==> config.mk <==
export PLATFORM = ihp-sg13g2
export DESIGN_NAME = led_state_arbiter
export DESIGN_NICKNAME = d
export VERILOG_FILES = /design/src/rtl/led_state_arbiter.sv
export SDC_FILE = /design/constraint.sdc
export NUM_CORES = 1
export LEC_CHECK = 0
export ABC_CLOCK_PERIOD_IN_PS = 4200
export CAP_MARGIN = 10
export CORE_MARGIN = 30
export CORE_UTILIZATION = 35
export DETAILED_ROUTE_END_ITERATION = 10
export DONT_BUFFER_PORTS = 1
export GPL_ROUTABILITY_DRIVEN = 1
export SLEW_MARGIN = 0
export SYNTH_ARGS = -nofsm -noshare
export SYNTH_HDL_FRONTEND = slang
export SYNTH_SLANG_ARGS = --single-unit
==> constraint.sdc <==
create_clock -name clk -period 4.2 [get_ports clk]
set_input_delay 0.63 -clock clk [delete_from_list [all_inputs] [get_ports clk]]
set_output_delay 0.63 -clock clk [all_outputs]
set_load 0.05 [all_outputs]
==> src/rtl/led_state_arbiter.sv <==
// led_state_arbiter: shares the 4-bit board LED state between three requesters
// (software status, navigation FSM, fault monitor) with fixed priority
// flt > nav > sw, a minimum display hold time and a sticky fault display.
// Hold and blink times are counted in ticks from a local prescaler.
//
// Optional feature: define LED_BLINK_EN to blink the fault pattern in FAULT
// (pattern / 4'b0000, BLINK_TICKS ticks per half-period, starting with the
// pattern). Without it the fault pattern is shown steady and no blink counter
// is built.
//
// Ports:
//   clk, rst_n              clock, asynchronous active-low reset
//   sw_req/sw_pattern       software request (held until sw_ack) and pattern
//   sw_ack                  one-cycle accept pulse
//   nav_req/nav_pattern     navigation request and pattern
//   nav_ack                 one-cycle accept pulse
//   flt_req/flt_pattern     fault request and pattern
//   flt_ack                 one-cycle accept pulse
//   flt_clear               one-cycle fault release (ignored outside FAULT)
//   out_state               pattern driven to the LED stage
//   owner                   0 none, 1 sw, 2 nav, 3 flt
//   busy                    high in HOLD or FAULT
module led_state_arbiter #(
  parameter int unsigned TICK_DIV    = 1000000,
  parameter int unsigned HOLD_TICKS  = 50,
  parameter int unsigned BLINK_TICKS = 25
) (
  input  logic       clk,
  input  logic       rst_n,
  input  logic       sw_req,
  input  logic [3:0] sw_pattern,
  output logic       sw_ack,
  input  logic       nav_req,
  input  logic [3:0] nav_pattern,
  output logic       nav_ack,
  input  logic       flt_req,
  input  logic [3:0] flt_pattern,
  output logic       flt_ack,
  input  logic       flt_clear,
  output logic [3:0] out_state,
  output logic [1:0] owner,
  output logic       busy
);

  localparam logic [1:0] S_IDLE  = 2'd0;
  localparam logic [1:0] S_HOLD  = 2'd1;
  localparam logic [1:0] S_FAULT = 2'd2;

  localparam logic [1:0] OWN_NONE = 2'd0;
  localparam logic [1:0] OWN_SW   = 2'd1;
  localparam logic [1:0] OWN_NAV  = 2'd2;
  localparam logic [1:0] OWN_FLT  = 2'd3;

  localparam int unsigned TW = $clog2(TICK_DIV + 1);
  localparam logic [TW-1:0] TICK_LAST = TW'(TICK_DIV - 1);
  localparam int unsigned HW = (HOLD_TICKS == 0) ? 1 : $clog2(HOLD_TICKS + 1);
  localparam logic [HW-1:0] HOLD_LOAD = HW'(HOLD_TICKS);
  localparam bit HOLD_EN = (HOLD_TICKS != 0);

  logic [TW-1:0] tick_cnt_q;
  logic          tick_c;
  logic [1:0]    state_q, state_d;
  logic [HW-1:0] hold_q, hold_d;
  logic [3:0]    pat_q, pat_d;
  logic [3:0]    out_q, out_d;
  logic [1:0]    owner_q, owner_d;
  logic          busy_q, busy_d;
  logic          sw_ack_q, sw_ack_d;
  logic          nav_ack_q, nav_ack_d;
  logic          flt_ack_q, flt_ack_d;
  logic          sw_go, nav_go, flt_go;
  logic          lo_go;
  logic [3:0]    lo_pat;
  logic [1:0]    lo_own;

`ifdef LED_BLINK_EN
  localparam int unsigned BW = $clog2(BLINK_TICKS + 1);
  localparam logic [BW-1:0] BLINK_LAST = BW'(BLINK_TICKS - 1);
  logic [BW-1:0] blink_cnt_q, blink_cnt_d;
  logic          blink_on_q, blink_on_d;
  logic          flt_entry;
`endif

  // Free-running prescaler; tick marks the cycle in which the count wraps.
  assign tick_c = (tick_cnt_q == TICK_LAST);

  always_ff @(posedge clk or negedge rst_n) begin
    if (!rst_n) tick_cnt_q <= '0;
    else        tick_cnt_q <= tick_c ? '0 : tick_cnt_q + TW'(1);
  end

  // Arbitration and next-state logic.
  always_comb begin
    state_d   = state_q;
    hold_d    = hold_q;
    pat_d     = pat_q;
    owner_d   = owner_q;
    sw_ack_d  = 1'b0;
    nav_ack_d = 1'b0;
    flt_ack_d = 1'b0;
    lo_go     = 1'b0;
    lo_pat    = pat_q;
    lo_own    = owner_q;

    // A request whose ack is already out has been served; do not serve it twice.
    sw_go  = sw_req  & ~sw_ack_q;
    nav_go = nav_req & ~nav_ack_q;
    flt_go = flt_req & ~flt_ack_q;

    // sw/nav candidate: anyone in IDLE, only the current owner during HOLD.
    if (state_q == S_IDLE) begin
      if (nav_go) begin
        lo_go = 1'b1; lo_pat = nav_pattern; lo_own = OWN_NAV;
      end else if (sw_go) begin
        lo_go = 1'b1; lo_pat = sw_pattern;  lo_own = OWN_SW;
      end
    end else if (state_q == S_HOLD) begin
      if (owner_q == OWN_NAV && nav_go) begin
        lo_go = 1'b1; lo_pat = nav_pattern; lo_own = OWN_NAV;
      end else if (owner_q == OWN_SW && sw_go) begin
        lo_go = 1'b1; lo_pat = sw_pattern;  lo_own = OWN_SW;
      end
    end

    case (state_q)
      S_IDLE, S_HOLD: begin
        if (flt_go) begin
          state_d   = S_FAULT;
          pat_d     = flt_pattern;
          owner_d   = OWN_FLT;
          flt_ack_d = 1'b1;
          hold_d    = '0;
        end else if (lo_go) begin
          pat_d     = lo_pat;
          owner_d   = lo_own;
          sw_ack_d  = (lo_own == OWN_SW);
          nav_ack_d = (lo_own == OWN_NAV);
          hold_d    = HOLD_LOAD;
          state_d   = HOLD_EN ? S_HOLD : S_IDLE;
        end else if (state_q == S_HOLD && tick_c) begin
          if (hold_q <= HW'(1)) begin
            hold_d  = '0;
            state_d = S_IDLE;
          end else begin
            hold_d  = hold_q - HW'(1);
          end
        end
      end
      S_FAULT: begin
        // A new fault request outranks a simultaneous clear.
        if (flt_go) begin
          pat_d     = flt_pattern;
          flt_ack_d = 1'b1;
        end else if (flt_clear) begin
          state_d = S_IDLE;
          pat_d   = 4'h0;
          owner_d = OWN_NONE;
        end
      end
      default: begin
        state_d = S_IDLE;
        pat_d   = 4'h0;
        owner_d = OWN_NONE;
        hold_d  = '0;
      end
    endcase

    out_d  = pat_d;
    busy_d = (state_d != S_IDLE);

`ifdef LED_BLINK_EN
    // Half-period counter restarts with the pattern shown on every FAULT entry.
    blink_cnt_d = blink_cnt_q;
    blink_on_d  = blink_on_q;
    flt_entry   = flt_go && (state_q != S_FAULT);
    if (flt_entry) begin
      blink_cnt_d = '0;
      blink_on_d  = 1'b1;
    end else if (state_q == S_FAULT && tick_c) begin
      if (blink_cnt_q >= BLINK_LAST) begin
        blink_cnt_d = '0;
        blink_on_d  = ~blink_on_q;
      end else begin
        blink_cnt_d = blink_cnt_q + BW'(1);
      end
    end
    if (state_d == S_FAULT && !blink_on_d) out_d = 4'h0;
`endif
  end

  always_ff @(posedge clk or negedge rst_n) begin
    if (!rst_n) begin
      state_q   <= S_IDLE;
      hold_q    <= '0;
      pat_q     <= 4'h0;
      out_q     <= 4'h0;
      owner_q   <= OWN_NONE;
      busy_q    <= 1'b0;
      sw_ack_q  <= 1'b0;
      nav_ack_q <= 1'b0;
      flt_ack_q <= 1'b0;
    end else begin
      state_q   <= state_d;
      hold_q    <= hold_d;
      pat_q     <= pat_d;
      out_q     <= out_d;
      owner_q   <= owner_d;
      busy_q    <= busy_d;
      sw_ack_q  <= sw_ack_d;
      nav_ack_q <= nav_ack_d;
      flt_ack_q <= flt_ack_d;
    end
  end

`ifdef LED_BLINK_EN
  always_ff @(posedge clk or negedge rst_n) begin
    if (!rst_n) begin
      blink_cnt_q <= '0;
      blink_on_q  <= 1'b0;
    end else begin
      blink_cnt_q <= blink_cnt_d;
      blink_on_q  <= blink_on_d;
    end
  end
`endif

  assign sw_ack    = sw_ack_q;
  assign nav_ack   = nav_ack_q;
  assign flt_ack   = flt_ack_q;
  assign out_state = out_q;
  assign owner     = owner_q;
  assign busy      = busy_q;

endmodule

# Word-level counts from Yosys, hierarchy flattened
# Index checks and enable logic that the tools add are counted.
[word_totals]
wordCells = 93
register_bits = 38
inputBits = 18
output_inout_bits = 10
[classes]
muxes = 49
bitwise = 7
eq_ne = 15
order_cmp = 1
reduce_logical = 10
addsub = 2
[ops]
columns = ["cell", "count"]
rows = [
  ["$mux W4", 10],
  ["$mux W2", 16],
  ["$mux W6", 4],
  ["$add A20 B1 Y20 const B", 1],
  ["$eq A20 B20 Y1 const B", 1],
  ["$mux W20", 1],
  ["$mux W1", 14],
  ["$pmux W6 S2", 1],
  ["$ne A5 B5 Y1 const B", 2],
  ["$ne A4 B4 Y1 const B", 2],
  ["$pmux W2 S2", 2],
  ["$pmux W4 S2", 1],
  ["$eq A2 B1 Y1 const B", 3],
  ["$eq A2 B2 Y1 const B", 3],
  ["$le A6 B1 Y1 const B", 1],
  ["$ne A3 B3 Y1 const B", 2],
  ["$sub A6 B1 Y6 const B", 1],
  ["$reduce_and A5 Y1", 1],
  ["$ne A2 B2 Y1 const B", 2],
  ["$not A1 Y1", 4],
  ["$and A1 B1 Y1", 3],
  ["$logic_and A1 B1 Y1", 3],
  ["$reduce_and A3 Y1", 1],
  ["$reduce_or A3 Y1", 1],
  ["4 further kinds", 4],
]

# Longest topological paths before layout
[logic_depth]
word_depth = 11
ltp_mapped = 7
ltp_nobuf = 6

# Worst setup path before layout
# OpenSTA, ideal clock, no wires.
[synth_path]
path_type = "register -> register"
start = "reg tick_cnt_q[0]"
end = "reg hold_q[4]"
path_slack_ns = 2.739
setup_time_ns = 0.123
t_required_ns = 4.077
synth_period_minus_slack_ns = 1.461
t_arrival_ns = 1.338
path_buffers = 0
path_stages_with_launch = 7
cell_sequence = "dfrbpq_1 -> and4_2 -> nand3_1 -> nor4_2 -> mux2_1 -> a22oi_1 -> o21ai_1"
[synth_between]
elab_chain_cells = 4
[synth_lines]
columns = ["element", "line_no", "text"]
rows = [
  ["start, declared", "60", "logic [TW-1:0] tick_cnt_q;"],
  ["start signal, assigned", "89", "else tick_cnt_q <= tick_c ? '0 : tick_cnt_q + TW'(1);"],
  ["$eq A20 B20 Y1", "85", "assign tick_c = (tick_cnt_q == TICK_LAST);"],
  ["$logic_and A1 B1 Y1", "140", "end else if (state_q == S_HOLD && tick_c) begin"],
  ["$ne A4 B4 Y1 (no line)", "n/a", ""],
  ["$reduce_and A2 Y1 (no line)", "n/a", ""],
  ["end signal, assigned", "204", "hold_q <= hold_d;"],
  ["end, declared", "63", "logic [HW-1:0] hold_q, hold_d;"],
]
# No other way between the ends.
# A chain may end at the register's enable or synchronous reset.

# Final worst setup path
# Ends and elaborated chain as after synthesis.

==> impl_metrics.env <==
export IMPL_vias=1539
export IMPL_die_h_um=162
export IMPL_worst_ep_required_time_ns=4.32
export IMPL_crit_path_cell_trace="and4_2, nand3_1, nor4_2, buf_1, mux2_1, a22oi_1, o21ai_1"
export IMPL_seq_area_frac_synth_pct=51.2
export IMPL_rr_worst_depth=7
export IMPL_powerDensity_mw_per_mm2=263
export IMPL_first_pass_iters=4
export IMPL_cts_made_buffers=9
export IMPL_drv_fanout=0
export IMPL_placementRows=26
export IMPL_finalHoldViolCount=0
export IMPL_gr_total_overflow=0
export IMPL_n_fill_cell=636
export IMPL_whs_ns=0.286
export IMPL_top_layer="Metal4"
export IMPL_syn_to_final_growth_pct=4.09
export IMPL_yosysTopAreaCellShare_pct=51.2
export IMPL_synthesis_area_mm2=0.00364
export IMPL_synth_area_leader_cell="dfrbpq_1"
export IMPL_portBuffers=0
export IMPL_clock_sinks=38
export IMPL_antenna_found_initial=0
export IMPL_tightest_slew_ns=0.324
export IMPL_yosys_top_cells_area="dfrbpq_1 (51%), a21oi_1 (4.0%), xnor2_1 (3.6%)"
export IMPL_rsz0062_at_grt="no"
export IMPL_antenna_left=0
export IMPL_end_kind="flop"
export IMPL_clock_fmax_ghz=0.604
export IMPL_syn_nets=231
export IMPL_clkTransAtPathRegs_ns=0.04
export IMPL_yosys_warnings=1
export IMPL_clk_latency_ns=0.23
export IMPL_drc=0
export IMPL_cts_root_buf="buf_4"
export IMPL_gr_usage_all_layers_pct=3.26
export IMPL_drt_iter0_drc=80
export IMPL_slew_headroom_pct=87.1
export IMPL_start_kind="flop"
export IMPL_critical_path_max_stage_delay_ns=0.30
export IMPL_metal3WireLength_um=2990
export IMPL_pin_count=28
export IMPL_fin_area_mm2=0.00379
export IMPL_fin_nets=243
export IMPL_cts_buffer_depth=2
export IMPL_h_tree_depth=3
export IMPL_synthTopCellsByCount="dfrbpq_1 (38), a21oi_1 (16), nor2_1 (16)"
export IMPL_synthMuxAreaShare_pct=3.04
export IMPL_finalSetupTns_ns=0
export IMPL_synthXorXnorAreaFrac_pct=6.78
export IMPL_min_delay_path_depth=1
export IMPL_path_class="reg -> reg"
export IMPL_ys_ff_latch=38
export IMPL_yosys_most_used_dff="dfrbpq_1"
export IMPL_peakVddDrop_uv=1820
export IMPL_maxSlewViolCount=0
export IMPL_post_route_min_period_ns=1.66
export IMPL_die_area_mm2=0.0262
export IMPL_die_width_um=162
export IMPL_dp_hpwl_um=4670
export IMPL_place_area_mm2=0.00365
export IMPL_path_depth=7
export IMPL_cts_tree="done"
export IMPL_synth_simple_area_share_pct=25.5
export IMPL_tap_cell_count=0
export IMPL_worstPathArrival_ns=1.77
export IMPL_wl_metal2_um=3080
export IMPL_postSynthAreaPerCell_um2=17.1
export IMPL_status="complete, no violations"
export IMPL_wl_per_cell_um=27.4
export IMPL_dr_wl_metal4_um=90
export IMPL_viasPerCell=6.84
export IMPL_instances_no_fill=225
export IMPL_multi_input_area_mm2=0.00169
export IMPL_grt_pass1_wl_um=9550
export IMPL_skew_ns=0.00562
export IMPL_synth_compound_area_share_pct=11.1
export IMPL_hold_class="reg -> reg"
export IMPL_p_leak_nw=398
export IMPL_cts_hold_buf=0
export IMPL_core_mm2=0.00995
export IMPL_drt_wl_total_um=6170
export IMPL_synth_comb_area_leader="simple AND/OR/NAND/NOR gates"
export IMPL_maxCapViolCount=0
export IMPL_cp_max_fo=6
export IMPL_post_cts_setup_buffers=0
export IMPL_drive_above_1_share_pct=6.67
export IMPL_grt_max_degree=39
export IMPL_synth_cells=213
export IMPL_fin_crit_sh_pct=39.5
export IMPL_synth_most_common_cell="dfrbpq_1"
export IMPL_cp_buffers_inverters=1
export IMPL_ys_types=30
export IMPL_gp_congestion=0.553
export IMPL_critPathTopFamily="simple AND/OR/NAND/NOR gates"
export IMPL_initial_core_util_pct=36.6
export IMPL_placedCellCount=214
export IMPL_seqCellArea_mm2=0.00186
export IMPL_post_cts_resized=0
export IMPL_grt_pass1_vias=1506
export IMPL_cp_slowest_cell="nor4_2"
export IMPL_setup_viol=0
export IMPL_diodes=0
## kinds of logic after synthesis
kind of cell / count (synthesis)
AOI/OAI and AO/OA: 41
xor gates and xnor gates: 17
buffers and inverters: 14
DFF: 38
muxes: 6
and+or+nand+nor: 97
## layout by cell type (no fill, tap or decap)
master,n
a21o_1,3
nor3_1,7
and2_1,6
a21oi_1,16
nand2_1,9
xnor2_1,9
mux2_1,5
o21ai_1,13
and4_2,2
nor4_2,2
buf_4,9
a22oi_1,8
a221oi_1,1
inv_1,9
and4_1,1
or3_1,1
nand4_1,7
and3_1,4
or4_1,2
nor2b_1,9
nand3b_1,1
dfrbpq_1,38
buf_1,8
nor2_1,16
nand3_1,13
nor4_1,1
xor2_1,8
nor2_2,1
or2_1,3
mux2_2,1
nand2b_1,12
## sequential cells by signal (all words and copies together) (netlist names)
signal      flops
tick_cnt_q     20
hold_q          6
out_state       4
owner           2
state_q         2
busy            1
flt_ack         1
nav_ack         1
sw_ack          1
## power breakdown
group / switching [mW] / internal (mW) / total, mW
Clock: 0.0821 / 0.0798 / 0.162
Sequential: 0.0960 / 0.565 / 0.661
Combinational: 0.0949 / 0.0800 / 0.175
Total: 0.273 / 0.725 / 0.998
## final cells by class
class	instances	share of cell area [%]
inverter	7	1.01
multi-input combinational	161	44.6
timing repair buffer	8	1.53
sequential	38	49.1
clock buffer	9	3.45
clock inverter	2	0.287
## worst reg2reg max path, stage by stage (launching register included)
cell	delay, ns
dfrbpq_1	0.23
and4_2	0.22
nand3_1	0.25
nor4_2	0.30
buf_1	0.20
mux2_1	0.19
a22oi_1	0.09
o21ai_1	0.07
## final timing paths
| kind | from | end | slack [ns] |
|---|---|---|---|
| worst max-delay path | tick_cnt_q[0] | hold_q[4] | 2.54 |
| worst min-delay path | tick_cnt_q[3] | tick_cnt_q[3] | 0.29 |
| worst max register to register | tick_cnt_q[0] | hold_q[4] | 2.54 |
| worst min register to register | tick_cnt_q[3] | tick_cnt_q[3] | 0.29 |
| max in group asynchronous | rst_n | state_q[1] | 3.67 |
| min in group asynchronous | rst_n | tick_cnt_q[1] | 0.50 |
## routing by layer
| layer | global-route usage, % | up-vias |
|---|---|---|
| Metal1 | - | 803 |
| Metal2 | 7.59 | 708 |
| Metal3 | 5.65 | 28 |
| Metal4 | 0 | 0 |
| Metal5 | 0 | - |
## stage by stage
stage / util (%) / setup slack [ns] / power (mW)
finish: 38.1 / 2.54 / 0.998
global route: 38.1 / 2.40 / 1.04
CTS: 38.1 / 2.55 / 1.01
detailed placement: 36.6 / 2.55 / 0.844
global placement: 36.6 / 2.61 / 0.842
floorplan: - / 2.74 / 0.797
Note: power is estimated with default switching activity, not from simulation.
